===== config.mk =====
export PLATFORM = ihp-sg13g2
export DESIGN_NAME = writeback_arbiter
export DESIGN_NICKNAME = d
export VERILOG_FILES = /design/src/rtl/writeback_arbiter_pkg.sv /design/src/rtl/writeback_arbiter_rr_arbiter.sv /design/src/rtl/writeback_arbiter.sv
export SDC_FILE = /design/constraint.sdc
export NUM_CORES = 1
export LEC_CHECK = 0
export BUFFER_PORTS_ARGS = -buffer_cell sg13g2_buf_2
export CORE_UTILIZATION = 45
export DETAILED_ROUTE_END_ITERATION = 16
export HOLD_SLACK_MARGIN = 0.12
export PLACE_DENSITY = 0.78
export RECOVER_POWER = 50
export SKIP_LAST_GASP = 1
export SYNTH_ARGS = -nofsm -noshare
export SYNTH_HDL_FRONTEND = slang
export SYNTH_SLANG_ARGS = --single-unit

===== constraint.sdc =====
create_clock -name clk -period 1.94 [get_ports clk]
set_clock_uncertainty 0.2 [all_clocks]
set_input_delay 0 -clock clk [delete_from_list [all_inputs] [get_ports clk]]
set_output_delay 0 -clock clk [all_outputs]
set_load 0.01 [all_outputs]

===== src/rtl/writeback_arbiter_pkg.sv =====
// Shared decode/issue definitions: register-address width derivation and the
// writeback message carried from execute pipes to the register-file port.
package writeback_arbiter_pkg;

  localparam int unsigned c_num_regs   = 32;
  localparam int unsigned c_entry_bits = 32;

  function automatic int unsigned addr_bits(input int unsigned num_regs);
    return (num_regs > 1) ? $clog2(num_regs) : 1;
  endfunction

  localparam int unsigned c_addr_bits = addr_bits(c_num_regs);

  typedef struct packed {
    logic [c_addr_bits-1:0]  waddr;
    logic [c_entry_bits-1:0] wdata;
    logic                    wen;
  } wb_msg_t;

endpackage


===== src/rtl/writeback_arbiter_rr_arbiter.sv =====
// Round-robin arbiter: one-hot grant to the first requester at or above the
// pointer; the pointer moves past the winner whenever a grant is issued.
module rr_arbiter #(
  parameter int p_width = 2
) (
  input  logic               clk,
  input  logic               rst,
  input  logic               en,
  input  logic [p_width-1:0] req,
  output logic [p_width-1:0] grant
);

  localparam int c_ptr_bits = (p_width > 1) ? $clog2(p_width) : 1;

  logic [c_ptr_bits-1:0] ptr_q;
  logic [c_ptr_bits-1:0] ptr_d;
  logic [c_ptr_bits-1:0] idx;
  logic                  hit;

  always_comb begin
    grant = '0;
    ptr_d = ptr_q;
    hit   = 1'b0;
    idx   = '0;
    for (int i = 0; i < p_width; i++) begin
      idx = c_ptr_bits'((int'(ptr_q) + i) % p_width);
      if (en && !hit && req[idx]) begin
        grant[idx] = 1'b1;
        hit        = 1'b1;
        ptr_d      = c_ptr_bits'((int'(ptr_q) + i + 1) % p_width);
      end
    end
  end

  always_ff @(posedge clk or negedge rst) begin
    if (!rst) begin
      ptr_q <= '0;
    end else begin
      ptr_q <= ptr_d;
    end
  end

endmodule


===== src/rtl/writeback_arbiter.sv =====
// Writeback arbiter: picks one completed execute pipe per cycle round-robin and
// registers its result onto the single register-file write port.
module writeback_arbiter
  import writeback_arbiter_pkg::*;
#(
  parameter  int p_num_pipes  = 2,
  parameter  int p_entry_bits = 32,
  parameter  int p_num_regs   = 32,
  localparam int c_aw         = addr_bits(p_num_regs)
) (
  input  logic                                     clk,
  input  logic                                     rst,
  input  logic [p_num_pipes-1:0]                   pipe_val,
  output logic [p_num_pipes-1:0]                   pipe_rdy,
  input  logic [p_num_pipes-1:0][c_aw-1:0]         pipe_waddr,
  input  logic [p_num_pipes-1:0][p_entry_bits-1:0] pipe_wdata,
  input  logic [p_num_pipes-1:0]                   pipe_wen,
  output logic [c_aw-1:0]                          waddr,
  output logic [p_entry_bits-1:0]                  wdata,
  output logic                                     wen,
  output logic [31:0]                              retire_count
);

  logic [p_num_pipes-1:0]  grant;
  logic                    xfer;
  logic [c_aw-1:0]         sel_waddr;
  logic [p_entry_bits-1:0] sel_wdata;
  logic                    sel_wen;

  logic [c_aw-1:0]         waddr_q, waddr_d;
  logic [p_entry_bits-1:0] wdata_q, wdata_d;
  logic                    wen_q, wen_d;
  logic [31:0]             retire_count_q, retire_count_d;

  // Grants are suppressed while reset is held so nothing transfers during reset.
  rr_arbiter #(
    .p_width (p_num_pipes)
  ) u_rr_arbiter (
    .clk   (clk),
    .rst   (rst),
    .en    (rst),
    .req   (pipe_val),
    .grant (grant)
  );

  assign pipe_rdy = grant;

  always_comb begin
    xfer      = |grant;
    sel_waddr = '0;
    sel_wdata = '0;
    sel_wen   = 1'b0;
    for (int i = 0; i < p_num_pipes; i++) begin
      if (grant[i]) begin
        sel_waddr = sel_waddr | pipe_waddr[i];
        sel_wdata = sel_wdata | pipe_wdata[i];
        sel_wen   = sel_wen | pipe_wen[i];
      end
    end
  end

  // Writes to x0 and non-writing instructions retire silently; the address and
  // data registers keep their old contents so the port does not toggle.
  always_comb begin
    wen_d          = xfer && sel_wen && (sel_waddr != '0);
    waddr_d        = wen_d ? sel_waddr : waddr_q;
    wdata_d        = wen_d ? sel_wdata : wdata_q;
    retire_count_d = retire_count_q + 32'(xfer);
  end

  always_ff @(posedge clk or negedge rst) begin
    if (!rst) begin
      waddr_q        <= '0;
      wdata_q        <= '0;
      wen_q          <= 1'b0;
      retire_count_q <= '0;
    end else begin
      waddr_q        <= waddr_d;
      wdata_q        <= wdata_d;
      wen_q          <= wen_d;
      retire_count_q <= retire_count_d;
    end
  end

  assign waddr        = waddr_q;
  assign wdata        = wdata_q;
  assign wen          = wen_q;
  assign retire_count = retire_count_q;

endmodule


==> impl_metrics.env, run 1 <==
export IMPL_ctsRootBufferMaster="buf_4"
export IMPL_grt_pass1_vias=3668
export IMPL_yosys_area_share_simple_pct=15.7
export IMPL_grt_pass1_wl_um=26700
export IMPL_coreArea_um2=12400
export IMPL_layout_min_cycle_time_ns=1.93
export IMPL_holdWs_ns=0.0868
export IMPL_setup_viol=0
export IMPL_io_buffers=151
export IMPL_crit_fanout=8
export IMPL_synthMuxAreaShare_pct=0
export IMPL_synth_seq_cells=71
export IMPL_status="finished with violations"
export IMPL_power_density_nw_per_um2=411
export IMPL_ios=152
export IMPL_vias=4395
export IMPL_synthToLayoutAreaGrowth_pct=81.0
export IMPL_arrival_ns=1.91
export IMPL_relSlewSlack_pct=86.1
export IMPL_critPathCapture="wdata[12]"
export IMPL_layout_setup_ws_ns=0.00816
export IMPL_synth_nets=385
export IMPL_dieArea_um2=22000
export IMPL_crit_type="in -> reg"
export IMPL_multiInputGateArea_um2=2160
export IMPL_grt_usage_pct=11.1
export IMPL_num_tap_cells=0
export IMPL_ir_drop_mv=5.78
export IMPL_die_height_um=148
export IMPL_netlist_instances=305
export IMPL_synth_cell_types=21
export IMPL_place_ws_ns=0.311
export IMPL_syn_avg_cell_area_um2=19.0
export IMPL_drive_gt1_share_pct=15.8
export IMPL_insertion_delay_ns=0.33
export IMPL_drt_vias_per_instance=6.48
export IMPL_total_power_mw=4.30
export IMPL_cts_setup_buffers=0
export IMPL_p_leak_nw=234
export IMPL_grt_overflow=0
export IMPL_post_dp_hpwl_um=11400
export IMPL_nFillCells=423
export IMPL_rrSetupSlack_ns=0.13
export IMPL_worstMarginPinSlew_ns=0.349
export IMPL_diodes=0
export IMPL_final_common_cell="dlygate4sd3_1"
export IMPL_cts_num_sinks=71
export IMPL_grt_max_degree=17
export IMPL_wl_per_cell_um=33.9
export IMPL_h_tree_depth=4
export IMPL_nNetsFinal=751
export IMPL_synth_xor_area_share_pct=8.02
export IMPL_gp_congestion=0.539
export IMPL_initial_core_util_pct=46.8
export IMPL_drv_slew=0
export IMPL_yosysWarnings=1
export IMPL_final_cell_mix="dlygate4sd3_1, buf_1, buf_2"
export IMPL_clk_pin_slew_worst_paths_ns=0.04
export IMPL_startpoint="rst"
export IMPL_dr_first_iter_drc_count=408
export IMPL_worst_hold_path_type="reg -> reg"
export IMPL_seq_area_um2=3480
export IMPL_clockBufferDepth=2
export IMPL_drtAntennaViolNets=0
export IMPL_cts_made_buffers=17
export IMPL_drv_fanout=1
export IMPL_antenna_found_initial=0
export IMPL_cp_start_kind="input port"
export IMPL_post_route_util_pct=84.8
export IMPL_synth_compound_area_share_pct=13.4
export IMPL_synth_comb_area_leader="simple AND/OR/NAND/NOR gates"
export IMPL_netlist_area_um2=5790
export IMPL_max_freq_mhz=518
export IMPL_rr_endpoint="wdata[12]"
export IMPL_min_period_over_period_pct=99.6
export IMPL_cts_tree="done"
export IMPL_chipWidth_um=148
export IMPL_yosysSeqAreaShare_pct=60.1
export IMPL_violations="fanout limit"
export IMPL_rows=29
export IMPL_hold_violations=0
export IMPL_finalWirelength_um=23000
export IMPL_critPathCaptureType="register"
export IMPL_critPathRequiredTime_ns=1.92
export IMPL_r2r_start="u_rr_arbiter.ptr_q"
export IMPL_firstDrtPassIters=5
export IMPL_drc_errors=0
export IMPL_cap_violations=0
export IMPL_worstRegToRegCells=6
## where the power goes
part           switching, mW  internal [mW]
sequential             0.120           2.27
combinational          0.384          0.459
clock                  0.435          0.635
total                  0.938           3.36
## worst min path at each step
stage / endpoint / slack (ns) / depth (start not counted) / start
finish: wdata[11] / 0.09 / 2 / wdata[11]
global route: wdata[11] / 0.11 / 2 / wdata[11]
CTS: wdata[12] / -0.28 / 3 / pipe_wdata[44]
detailed placement: u_rr_arbiter.ptr_q / 0.01 / 3 / pipe_val[0]
global placement: wdata[5] / 0.004 / 3 / pipe_wdata[37]
floorplan: retire_count[0] / -0.10 / 0 / rst
## stage by stage
step           cell area [um2]  TNS, ns  std cells
2_1_floorplan             5790        0        305
3_3_place_gp              7370        0        481
3_5_place_dp              7370        0        481
4_1_cts                   9470        0        609
5_1_grt                  10500   -0.173        678
6_report                 10500        0        678
## cell usage after synthesis
cell type  instances  area, um2
xor2_1             8        116
or4_2              1       16.3
nor3_2             1       16.3
inv_1              8       43.5
and4_1             5       72.6
nand2_1           47        341
nand3_1            8       72.6
and3_1             2       25.4
nor2b_1            2       18.1
a22oi_1           38        412
nor4_1             2       21.8
xnor2_1           24        348
and2_1             5       45.4
nor3_1             4       36.3
o21ai_1           40        363
buf_1             16        116
nor2_1             6       43.5
nor4_2             2       43.5
dfrbpq_1          71       3480
nand2b_1           3       27.2
nand4_1           12        131
## flip-flops by register name, indices dropped and copies added (netlist names)
register and count:
retire_count 32, u_rr_arbiter.ptr_q 1, waddr 5, wdata 32
wen 1
## cell type report
class | count | area share [%]
clock buffer | 17 | 3.74
clock inverter | 9 | 0.467
inverter | 8 | 0.416
multi-input combinational | 210 | 20.6
sequential | 71 | 33.2
timing repair buffer | 363 | 41.6
## layer usage
metal	global-route usage, %	routed length, um	vias to the layer above
Metal5	0	16	-
Metal4	1.46	3950	10
Metal3	13.2	6950	383
Metal2	32.1	12100	2114
Metal1	-	-	1888
## critical path: stages
cell and delay, ns:
dlygate4sd3_1 0.34, buf_2 0.10, buf_1 0.19, nand2_1 0.13, nor2b_2 0.21, buf_1 0.23
a22oi_1 0.13, dlygate4sd3_1 0.43, o21ai_1 0.15
## what timing repair did
| item | 4_1_cts | 5_1_grt |
|---|---|---|
| resized for setup | 0 | 2 |
| hold endpoints to repair | 94 | 89 |
| setup endpoints to repair | 0 | 3 |
| hold buffers | 102 | 69 |
## cell families after synthesis
group / count (synthesis)
AOI/OAI and AO/OA: 78
DFF: 71
and+or+nand+nor: 100
buffers and inverters: 24
xor gates and xnor gates: 32
Note: power is estimated with default switching activity, not from simulation.
==> run 2: changes to the inputs <==
Settings changed: CORE_UTILIZATION 45 to 35, PLACE_DENSITY 0.78 to 0.64.
==> impl_metrics.env, run 2 (same netlist as run 1, synthesis figures left out) <==
export IMPL_status="finished with violations"
export IMPL_violations="fanout limit"
export IMPL_cap_violations=0
export IMPL_hold_violations=0
export IMPL_vias=3926
export IMPL_fin_tns_setup_ns=0
export IMPL_rr_endpoint="wdata[27]"
export IMPL_relSlewSlack_pct=84.6
export IMPL_hold_depth=2
export IMPL_p_leak_nw=438
export IMPL_h_tree_depth=4
export IMPL_grt_pass1_wl_um=25700
export IMPL_initial_core_util_pct=36.2
export IMPL_min_period_over_period_pct=92.3
export IMPL_max_stage_delay_ns=0.43
export IMPL_cp_start_kind="input port"
export IMPL_pwr_share_clk_pct=24.5
export IMPL_final_common_cell="dlygate4sd3_1"
export IMPL_grt_max_degree=17
export IMPL_final_cell_mix="dlygate4sd3_1, buf_1, buf_2"
export IMPL_grt_overflow=0
export IMPL_design_area_um2=10600
export IMPL_crit_family="buffers and inverters"
export IMPL_io_buffers=151
export IMPL_grt_pass1_vias=3558
export IMPL_p_int_mw=3.39
export IMPL_metal2Wirelength_um=11100
export IMPL_drt_vias_per_instance=5.70
export IMPL_place_ws_ns=0.332
export IMPL_setup_viol=0
export IMPL_r2r_start="u_rr_arbiter.ptr_q"
export IMPL_ctsRootBufferMaster="buf_4"
export IMPL_max_freq_mhz=558
export IMPL_drive_gt1_share_pct=15.5
export IMPL_synthToLayoutAreaGrowth_pct=83.9
export IMPL_drc_errors=0
export IMPL_num_tap_cells=0
export IMPL_dr_first_iter_drc_count=345
export IMPL_cts_num_sinks=71
export IMPL_wl_metal4_um=1260
export IMPL_cp_cell_sequence="dlygate4sd3_1 > buf_2 > nand2_1 > nor3_1 > a22oi_1 > buf_1 > dlygate4sd3_1 > o21ai_1"
export IMPL_cp_slowest_cell="dlygate4sd3_1"
export IMPL_crit_fanout=7
export IMPL_rrSetupSlack_ns=0.15
export IMPL_post_route_util_pct=66.6
export IMPL_chipWidth_um=164
export IMPL_worstMarginPinSlew_ns=0.386
export IMPL_nNetsFinal=762
export IMPL_layout_setup_ws_ns=0.149
export IMPL_drtAntennaViolNets=0
export IMPL_switching_share_pct=20.4
export IMPL_cts_tree="done"
export IMPL_hold_path_end="wdata[4]"
export IMPL_diodes=0
export IMPL_post_dp_hpwl_um=11300
export IMPL_grt_metal3_usage_pct=12.5
export IMPL_insertion_delay_ns=0.33
export IMPL_nFillCells=761
export IMPL_arrival_ns=1.78
export IMPL_grt_usage_pct=8.69
export IMPL_critPathRequiredTime_ns=1.93
export IMPL_rows=33
export IMPL_drv_slew=0
export IMPL_finalWirelength_um=19900
export IMPL_crit_type="in -> reg"
export IMPL_dr_wl_metal3_um=7570
export IMPL_cpMostUsedCell="dlygate4sd3_1"
export IMPL_grt_use_metal4_pct=0.137
export IMPL_dieArea_um2=26800
export IMPL_ios=152
export IMPL_firstDrtPassIters=4
export IMPL_cts_made_buffers=17
export IMPL_clk_pin_slew_worst_paths_ns=0.03
export IMPL_worstRegToRegCells=7
export IMPL_rsz0062_at_grt="no"
export IMPL_top_usage_layer="Metal2"
export IMPL_coreArea_um2=16000
export IMPL_gp_congestion=0.574
export IMPL_worst_hold_path_type="reg -> reg"
export IMPL_placed_area_um2=7340
export IMPL_power_density_nw_per_um2=401
export IMPL_critPathCaptureType="register"
export IMPL_holdWs_ns=0.0834
export IMPL_critPathBufInv=4
export IMPL_antenna_found_initial=0
export IMPL_wl_per_cell_um=28.9
export IMPL_p_sw_mw=0.870
export IMPL_clockBufferDepth=2
export IMPL_grtUsagemetal2_pct=23.4
export IMPL_hp_start="wdata[4]"
export IMPL_p_comb_share_pct=19.8
export IMPL_layout_min_cycle_time_ns=1.79
export IMPL_ir_drop_mv=6.17
export IMPL_pwr_share_seq_pct=55.7
export IMPL_drv_fanout=1
export IMPL_die_height_um=164
run 2: cell type report:
| type | instances | area, um2 | share of cell area (%) |
|---|---|---|---|
| timing repair buffer | 374 | 4530 | 42.5 |
| clock buffer | 17 | 392 | 3.68 |
| sequential | 71 | 3480 | 32.7 |
| clock inverter | 9 | 49.0 | 0.460 |
| inverter | 8 | 43.5 | 0.409 |
| multi-input combinational | 210 | 2160 | 20.3 |
run 2: through the flow:
stage / total power [mW] / cells
after floorplan: 2.60 / 305
after global placement: 2.91 / 480
after detailed placement: 2.93 / 480
after CTS: 4.12 / 610
after global routing: 4.44 / 689
final: 4.26 / 689
run 2: worst reg2reg max path, stage delays in order, from the launching register on:
cell           delay, ns
dfrbpq_1            0.20
nand2_1             0.06
nor2b_2             0.19
buf_1               0.16
buf_1               0.21
a22oi_1             0.13
dlygate4sd3_1       0.41
o21ai_1             0.09
run 2: worst max path at each step:
stage	start	endpoint	slack, ns	depth (start not counted)
finish	rst	wdata[20]	0.15	8
global route	u_rr_arbiter.ptr_q	wdata[27]	0.03	7
CTS	rst	wdata[20]	0.07	9
detailed placement	retire_count[2]	retire_count[18]	0.33	5
global placement	retire_count[2]	retire_count[30]	0.41	5
floorplan	retire_count[2]	retire_count[30]	0.47	5
run 2: power groups by stage:
| stage | Sequential, mW | Combinational [mW] | Clock [mW] |
|---|---|---|---|
| floorplan | 2.42 | 0.173 | 0 |
| global placement | 2.38 | 0.528 | 0 |
| detailed placement | 2.40 | 0.531 | 0 |
| CTS | 2.38 | 0.683 | 1.06 |
| global route | 2.40 | 0.912 | 1.13 |
| finish | 2.37 | 0.846 | 1.04 |
run 2: layer usage:
metal   up-vias  part of all wire [%]
Metal1     1913                     -
Metal2     1869                    56
Metal3      144                    38
Metal4        0                   6.3
Metal5        -                     0
run 2: timing repair:
item,in CTS,in global routing
setup buffers,0,0
hold buffers,104,79
setup endpoints to repair,0,21
resized for setup,0,3
endpoints found under the hold margin,107,49
